### config.mk
export PLATFORM = ihp-sg13g2
export DESIGN_NAME = paa_pipe_adder
export DESIGN_NICKNAME = d
export VERILOG_FILES = /design/src/rtl/paa_pkg.sv /design/src/rtl/paa_seg2.sv /design/src/rtl/paa_pipe_adder.sv
export SDC_FILE = /design/constraint.sdc
export NUM_CORES = 1
export LEC_CHECK = 0
export ABC_AREA = 1
export BUFFER_PORTS_ARGS = -buffer_cell sg13g2_buf_2
export CAP_MARGIN = 10
export CORE_ASPECT_RATIO = 0.8
export CORE_UTILIZATION = 40
export CTS_CLUSTER_DIAMETER = 50
export DETAILED_ROUTE_END_ITERATION = 12
export GPL_TIMING_DRIVEN = 0
export SLEW_MARGIN = 20
export SYNTH_ARGS = -nofsm -noshare
export SYNTH_HDL_FRONTEND = slang
export SYNTH_SLANG_ARGS = --single-unit
### constraint.sdc
create_clock -name clk -period 1.8 [get_ports clk]
set_clock_uncertainty 0.2 [all_clocks]
set_input_delay 0.09 -clock clk [delete_from_list [all_inputs] [get_ports clk]]
set_output_delay 0.09 -clock clk [all_outputs]
set_load 0.01 [all_outputs]
### src/rtl/paa_pkg.sv
// Shared constants and parameter legality checks for the partially
// approximate pipelined adder.
package paa_pkg;

  // Each carry segment covers two sum bits.
  localparam int SEG_W = 2;

  // Operand width must be even and within 4..64.
  function automatic bit paa_width_ok(input int width);
    return ((width % 2) == 0) && (width >= 4) && (width <= 64);
  endfunction

  // Number of approximate low-order segments is limited to 0..WIDTH/2.
  function automatic bit paa_approx_ok(input int width, input int segs);
    return (segs >= 0) && (segs <= (width / 2));
  endfunction

  // The error counter needs at least one bit.
  function automatic bit paa_cnt_ok(input int cnt_w);
    return cnt_w >= 1;
  endfunction

endpackage

### src/rtl/paa_seg2.sv
// One 2-bit adder segment. It always produces both the exact and the
// approximate carry-out; mode selects which one feeds the carry chain.
module paa_seg2
  import paa_pkg::*;
(
  input  logic [SEG_W-1:0] a,
  input  logic [SEG_W-1:0] b,
  input  logic             ci,
  input  logic             mode,
  output logic [SEG_W-1:0] s,
  output logic             co,
  output logic             co_exact,
  output logic             co_approx
);

  logic c1;

  // Bit-0 full adder, then bit 1 sum and the two candidate carry-outs.
  always_comb begin
    c1        = ((a[0] ^ b[0]) & ci) | (a[0] & b[0]);
    s[0]      = a[0] ^ b[0] ^ ci;
    s[1]      = a[1] ^ b[1] ^ c1;
    co_exact  = (a[1] & b[1]) | ((a[1] ^ b[1]) & c1);
    co_approx = c1 | (a[1] & b[1]);
    co        = mode ? co_approx : co_exact;
  end

endmodule

### src/rtl/paa_pipe_adder.sv
// Two-stage valid/ready pipelined adder with a partially approximate carry
// chain in the low-order segments. Stage 1 adds the lower segments, stage 2
// adds the upper segments and presents the result. An error flag marks
// results that differ from the exact sum; delivered errors are counted.
module paa_pipe_adder
  import paa_pkg::*;
#(
  parameter int WIDTH       = 16,
  parameter int APPROX_SEGS = 2,
  parameter int CNT_W       = 16
) (
  input  logic             clk,
  input  logic             rst,
  input  logic             in_valid,
  output logic             in_ready,
  input  logic [WIDTH-1:0] in0,
  input  logic [WIDTH-1:0] in1,
  input  logic             cin,
  input  logic             approx_en,
  output logic             out_valid,
  input  logic             out_ready,
  output logic [WIDTH-1:0] out,
  output logic             cout,
  output logic             err,
  output logic [CNT_W-1:0] err_cnt,
  input  logic             cnt_clr
);

  if (!paa_width_ok(WIDTH) || !paa_approx_ok(WIDTH, APPROX_SEGS) || !paa_cnt_ok(CNT_W)) begin : g_param_err
    $error("paa_pipe_adder: illegal WIDTH, APPROX_SEGS or CNT_W");
  end

  // Segments are split evenly between the stages; when the segment count is
  // odd the upper stage takes the extra segment so no segment is cut in two.
  localparam int NSEG    = WIDTH / SEG_W;
  localparam int LO_SEGS = NSEG / 2;
  localparam int LO_W    = LO_SEGS * SEG_W;
  localparam int HI_W    = WIDTH - LO_W;

  // Stage 1 state
  logic             s1_valid_reg;
  logic [LO_W-1:0]  s1_lo_sum_reg;
  logic             s1_mid_c_reg;
  logic [HI_W-1:0]  s1_a_hi_reg;
  logic [HI_W-1:0]  s1_b_hi_reg;
  logic             s1_approx_reg;
  logic             s1_lo_err_reg;

  // Stage 2 (output) state
  logic             out_valid_reg;
  logic [WIDTH-1:0] out_reg;
  logic             cout_reg;
  logic             err_reg;
  logic [CNT_W-1:0] err_cnt_reg;

  // Segment wiring: lower segments see the live operands, upper segments see
  // the stage-1 registered upper halves.
  logic [WIDTH-1:0] seg_a;
  logic [WIDTH-1:0] seg_b;
  logic [WIDTH-1:0] seg_sum;
  logic [NSEG-1:0]  seg_cin;
  logic [NSEG-1:0]  seg_co;
  logic [NSEG-1:0]  seg_co_exact;
  logic [NSEG-1:0]  seg_co_approx;
  logic [NSEG-1:0]  seg_mode;
  logic [NSEG-1:0]  seg_fire;

  logic adv1;
  logic adv2;
  logic lo_fire;
  logic hi_fire;

  assign seg_a = {s1_a_hi_reg, in0[LO_W-1:0]};
  assign seg_b = {s1_b_hi_reg, in1[LO_W-1:0]};

  for (genvar gi = 0; gi < NSEG; gi++) begin : g_seg
    localparam bit IS_LO     = (gi < LO_SEGS);
    localparam bit IS_APPROX = (gi < APPROX_SEGS);

    if (gi == 0) begin : g_first
      assign seg_cin[gi] = cin;
    end else if (gi == LO_SEGS) begin : g_mid
      assign seg_cin[gi] = s1_mid_c_reg;
    end else begin : g_chain
      assign seg_cin[gi] = seg_co[gi-1];
    end

    // Mode comes from the live input for stage-1 segments and from the
    // registered copy for stage-2 segments.
    if (IS_APPROX) begin : g_approx
      assign seg_mode[gi] = IS_LO ? approx_en : s1_approx_reg;
    end else begin : g_exact
      assign seg_mode[gi] = 1'b0;
    end

    paa_seg2 u_seg (
      .a         (seg_a[gi*SEG_W +: SEG_W]),
      .b         (seg_b[gi*SEG_W +: SEG_W]),
      .ci        (seg_cin[gi]),
      .mode      (seg_mode[gi]),
      .s         (seg_sum[gi*SEG_W +: SEG_W]),
      .co        (seg_co[gi]),
      .co_exact  (seg_co_exact[gi]),
      .co_approx (seg_co_approx[gi])
    );

    // The approximate carry only ever adds a carry the exact rule would not,
    // so the result deviates from the exact sum iff some active approximate
    // segment's two carries disagree.
    assign seg_fire[gi] = seg_mode[gi] & (seg_co_approx[gi] ^ seg_co_exact[gi]);
  end

  assign lo_fire = |seg_fire[LO_SEGS-1:0];
  assign hi_fire = |seg_fire[NSEG-1:LO_SEGS];

  // Handshake: a stage advances when its register is empty or being drained.
  assign adv2     = !out_valid_reg || out_ready;
  assign adv1     = !s1_valid_reg || adv2;
  assign in_ready = adv1;

  // Stage 1: capture lower-half sum, mid carry and upper operand halves.
  always_ff @(posedge clk) begin
    if (rst) begin
      s1_valid_reg  <= 1'b0;
      s1_lo_sum_reg <= '0;
      s1_mid_c_reg  <= 1'b0;
      s1_a_hi_reg   <= '0;
      s1_b_hi_reg   <= '0;
      s1_approx_reg <= 1'b0;
      s1_lo_err_reg <= 1'b0;
    end else if (adv1) begin
      s1_valid_reg <= in_valid;
      if (in_valid) begin
        s1_lo_sum_reg <= seg_sum[LO_W-1:0];
        s1_mid_c_reg  <= seg_co[LO_SEGS-1];
        s1_a_hi_reg   <= in0[WIDTH-1:LO_W];
        s1_b_hi_reg   <= in1[WIDTH-1:LO_W];
        s1_approx_reg <= approx_en;
        s1_lo_err_reg <= lo_fire;
      end
    end
  end

  // Stage 2: complete the upper half and hold the result until accepted.
  always_ff @(posedge clk) begin
    if (rst) begin
      out_valid_reg <= 1'b0;
      out_reg       <= '0;
      cout_reg      <= 1'b0;
      err_reg       <= 1'b0;
    end else if (adv2) begin
      out_valid_reg <= s1_valid_reg;
      if (s1_valid_reg) begin
        out_reg  <= {seg_sum[WIDTH-1:LO_W], s1_lo_sum_reg};
        cout_reg <= seg_co[NSEG-1];
        err_reg  <= s1_lo_err_reg | hi_fire;
      end
    end
  end

  // Saturating count of delivered erroneous results; clear wins.
  always_ff @(posedge clk) begin
    if (rst || cnt_clr) begin
      err_cnt_reg <= '0;
    end else if (out_valid_reg && out_ready && err_reg && (err_cnt_reg != {CNT_W{1'b1}})) begin
      err_cnt_reg <= err_cnt_reg + 1'b1;
    end
  end

  assign out_valid = out_valid_reg;
  assign out       = out_reg;
  assign cout      = cout_reg;
  assign err       = err_reg;
  assign err_cnt   = err_cnt_reg;

endmodule

; ---- Word-level counts from Yosys, hierarchy flattened
; Cells that the tools add are included.
[op_classes]
n_addsub = 1
eq_ne = 1
mux = 2
bitwise = 86
reduce_logical = 11
[op_table]
columns = cell, n
row1 = $and A1 B1 Y1, 34
row2 = $xor A1 B1 Y1, 34
row3 = $or A1 B1 Y1, 18
row4 = $add A16 B1 Y16 const B, 1
row5 = $ne A16 B16 Y1 const B, 1
row6 = $reduce_and A2 Y1, 2
row7 = $logic_and A1 B1 Y1, 3
row8 = $logic_or A1 B1 Y1, 3
row9 = $logic_not A1 Y1, 2
row10 = $mux W1, 2
row11 = $reduce_or A2 Y1, 1
[totals]
register_bits = 62
inputBits = 39
output_inout_bits = 36
wordCells = 112

; ---- Longest topological paths before layout
[depth]
depth_word = 19
depth_mapped = 17
mapped_depth_nobuf = 17

; ---- Cells and area by module
; A second synthesis with hierarchy kept.
[hier_totals]
hier_cells = 499
area_unflattened_um2 = 6771.3
[modules_own_cells]
columns = mod, instances, cells_each, area_per_inst_um2, seq_area_each_um2
row1 = paa_pipe_adder, 1, 323, 5174.7, 3037.3
row2 = paa_seg2, 8, 22, 199.6, 0.0

; ---- Worst setup path before layout
; No wires, ideal clock.
[synth_path]
path_type = reg2reg
from = register err_cnt_reg[2], in the netlist err_cnt[2]
to = register err_cnt_reg[12], in the netlist err_cnt[12]
setup_time_ps = 119
arrival_ps = 1103
t_required_ps = 1481
slack_ps = 378
path_stages_with_launch = 12
path_buffers = 0
synth_period_minus_slack_ps = 1422
cell_sequence = dfrbpq_1 > nand4_1 > nand2b_1 > nor3_2 > nand2_2 > nor2b_2 > nand2_2 > nor2b_2 > and2_2 > and2_2 > nor2_2 > nor2_2
[synth_between]
elab_chain_len = 2
elab_cells_between_ends = 3
cone_classes = add/sub (1) / eq/ne (1) / reduce/logical (1)
[synth_lines]
columns = element, line_no
row1 = start: declaration, paa_pipe_adder.sv:54  ; logic [CNT_W-1:0] err_cnt_reg;
row2 = start signal: assignment, paa_pipe_adder.sv:166  ; err_cnt_reg <= err_cnt_reg + 1'b1;
row3 = branches (longest 2 deep; another with $add A16 B1 Y16), -
; Parallel ways; which one is timed is not known.
; A chain may end at the register's enable or synchronous reset.

; ---- Worst setup path in the final report
[layout_path]
from = input port in0[3]
to = register s1_lo_sum_reg[4]
[layout_between]
elab_chain_len = 5
elab_cells_between_ends = 7
cone_classes = mux (1) / bitwise (6)
[layout_lines]
columns = element, line_no
row1 = start: declaration, paa_pipe_adder.sv:16  ; input logic [WIDTH-1:0] in0,
row2 = $xor A1 B1 Y1, paa_seg2.sv:23  ; co_exact = (a[1] & b[1]) | ((a[1] ^ b[1]) & c1);
row3 = $and A1 B1 Y1, paa_seg2.sv:23
row4 = $or A1 B1 Y1, paa_seg2.sv:23
row5 = $mux W1 (*), paa_seg2.sv:25  ; co = mode ? co_approx : co_exact;
row6 = $xor A1 B1 Y1 (*), paa_seg2.sv:21  ; s[0] = a[0] ^ b[0] ^ ci;
row7 = end signal: assignment, paa_pipe_adder.sv:134  ; s1_lo_sum_reg <= seg_sum[LO_W-1:0];
row8 = end: declaration, paa_pipe_adder.sv:42  ; logic [LO_W-1:0] s1_lo_sum_reg;
; Mark *: on every way between the ends. The rest lies on a longest branch, timed or not.

==> impl_metrics.env <==
export IMPL_via_per_inst=5.03
export IMPL_slew_violations=0
export IMPL_insertedDiodeCount=0
export IMPL_end_kind="flop"
export IMPL_synthCells=362
export IMPL_layout_common_cells="75 x buf_2, 62 x dfrbpq_1, 62 x tiehi, 51 x a21oi_1, 49 x dlygate4sd3_1"
export IMPL_final_common_cell="buf_2"
export IMPL_fanout_violations=1
export IMPL_cp_arrival_ns=1.67
export IMPL_clkPwrFrac=0.308
export IMPL_dieArea_um2=24000
export IMPL_timing_rr_end="s1_lo_sum_reg[6]"
export IMPL_core_um2=13600
export IMPL_fillers=732
export IMPL_synthTopCellsByArea="dfrbpq_1 53%, a21oi_1 8.0%, o21ai_1 7.6%"
export IMPL_ys_seq_area_frac=0.528
export IMPL_drtPass1Iterations=4
export IMPL_p_int_mw=2.81
export IMPL_peakVddDrop_v=0.00364
export IMPL_critPathLaunchType="input port"
export IMPL_crit_required_ns=1.80
export IMPL_hpwlAfterDp_um=8860
export IMPL_layout_area_seq_um2=3040
export IMPL_violations="fanout limit"
export IMPL_cts_htree_levels=4
export IMPL_min_path_type="in -> reg"
export IMPL_route_detailed_drc=0
export IMPL_antenna_found_initial=0
export IMPL_fin_nets=619
export IMPL_netlist_top_cell_by_area="dfrbpq_1"
export IMPL_worst_slew_pin_slew_ns=0.206
export IMPL_seqPwrFrac=0.586
export IMPL_r2r_start="out_valid"
export IMPL_hold_violations=0
export IMPL_p_per_area_nw_per_um2=414
export IMPL_criticalPathCategory="in -> reg"
export IMPL_clockBufferDepth=2
export IMPL_crit_end="s1_lo_sum_reg[4]"
export IMPL_yosysWarningCount=1
export IMPL_tns_ns=0
export IMPL_syn_avg_cell_area_um2=15.9
export IMPL_min_period_ns=1.66
export IMPL_p_sw_frac=0.171
export IMPL_die_w_um=169
export IMPL_max_cap_viol_count=0
export IMPL_status="finished, violations left"
export IMPL_row_count=27
export IMPL_cts_tree="built"
export IMPL_rsz0062_at_grt="no"
export IMPL_multi_input_area_um2=2330
export IMPL_io_buffers=74
export IMPL_synthFlopType="dfrbpq_1"
export IMPL_taps=0
export IMPL_relSlewSlack=0.918
export IMPL_wl_per_cell_um=20.3
export IMPL_start_util=0.422
export IMPL_path_clk_slew_ns=0.03
export IMPL_clk_latency_ns=0.33
export IMPL_cp_startpoint="in0[3]"
export IMPL_cts_sinks=62
export IMPL_cts_made_buffers=17
export IMPL_final_antenna_net_count=0
export IMPL_vias=2917
export IMPL_grt_overflow_total=0
export IMPL_drt_iter0_markers=240
export IMPL_stdcell_count=580
export IMPL_grt_pass1_vias=3004
export IMPL_ff2ff_setup_slack_ns=0.17
export IMPL_dpl_worst_slack_ns=0.173
export IMPL_root_buffer="buf_4"
export IMPL_layout_setup_ws_ns=0.137
export IMPL_netlist_area_leader_share=0.528
export IMPL_rr_worst_depth=9
export IMPL_grt_first_pass_wirelength_um=18600
export IMPL_synth_cell_types=29
export IMPL_grt_usage=0.0696
export IMPL_min_period_over_period=0.924
export IMPL_dp_cells=510
export IMPL_cp_max_fo=2
export IMPL_switching_power_mw=0.580
export IMPL_gp_congestion=0.490
export IMPL_synthToLayoutAreaGrowth_pct=42.3
export IMPL_routed_wl_um=11800
export IMPL_combPwrFrac=0.106
export IMPL_synthesis_area_um2=5750
export IMPL_die_y_um=142
export IMPL_fin_util=0.601
export IMPL_setup_viol=0
export IMPL_io_pins=75
export IMPL_grt_max_degree=17
export IMPL_drive_above_1_share=0.222
export IMPL_fmax_mhz=601
export IMPL_ys_ff_latch=62
export IMPL_p_leak_nw=393
[synthesized netlist by cell type, drive strengths merged (6+ instances only)]
| cell | count |
|---|---|
| o21ai | 48 |
| nand2 | 53 |
| dfrbpq | 62 |
| nor3 | 14 |
| xnor2 | 12 |
| nor2 | 18 |
| nand3 | 9 |
| nor2b | 6 |
| buf | 13 |
| a21oi | 54 |
| xor2 | 13 |
| inv | 46 |
[cell type report]
cell class | instances | area share
inverter | 46 | 0.0313
buffer | 13 | 0.0146
timing repair buffer | 138 | 0.193
clock buffer | 17 | 0.0479
tie | 62 | 0.0550
multi-input combinational | 240 | 0.285
clock inverter | 2 | 0.00133
sequential | 62 | 0.371
[logic make-up (layout without fill, tap and decap cells)]
kind of cell    count (synthesis)  after routing  synth area share
other cells                     1             62           0.00126
compound gates                102            102             0.164
buf+inv                        59            216            0.0653
flops                          62             62             0.528
simple gates                  113            113             0.178
xor+xnor                       25             25            0.0631
[what timing repair did]
item,CTS,global route
setup buffers,0,2
hold endpoints to repair,46,0
endpoints found under the setup margin,0,3
resized for setup,0,1
hold buffers,51,0
[through the flow]
step / area (um^2) / total power [mW] / hold WS, ns
5_1_grt: 8180 / 3.53 / 0.0405
2_1_floorplan: 6190 / 2.17 / -0.0573
4_1_cts: 8190 / 3.42 / 0.000894
6_report: 8180 / 3.39 / 0.00128
3_3_place_gp: 6860 / 2.27 / 0.0311
3_5_place_dp: 6960 / 2.28 / 0.0302
[worst max-delay path: stages]
cell           delay [ns]
dlygate4sd3_1        0.37
buf_2                0.08
nor2_1               0.08
dlygate4sd3_1        0.40
nand2_1              0.07
a21oi_1              0.08
dlygate4sd3_1        0.37
nand2b_1             0.07
a21oi_1              0.05
[how the worst min path moves through the flow]
| stage | endpoint | startpoint | slack, ns | depth (start not counted) |
|---|---|---|---|---|
| after floorplan | out_valid | rst | -0.06 | 1 |
| after global placement | s1_valid_reg | rst | 0.03 | 2 |
| after detailed placement | out_valid | rst | 0.03 | 2 |
| after CTS | s1_b_hi_reg[0] | in_valid | 0.0009 | 5 |
| after global routing | s1_a_hi_reg[7] | in_valid | 0.04 | 5 |
| final | s1_lo_sum_reg[3] | in0[2] | 0.001 | 6 |
[per-layer routing]
layer	vias to the layer above	global-route usage	routed length, um
Metal1	1615	-	-
Metal3	50	0.103	4840
Metal2	1252	0.185	6650
Metal5	-	0	0
Metal4	0	0.000972	256
[power by group through the flow]
stage	Combinational [mW]	Sequential, mW	Clock, mW
finish	0.359	1.98	1.04
global route	0.403	1.99	1.14
CTS	0.359	1.98	1.07
detailed placement	0.282	2.00	0
global placement	0.268	2.00	0
floorplan	0.172	2.00	0
Power figures use the tool's default switching activity.
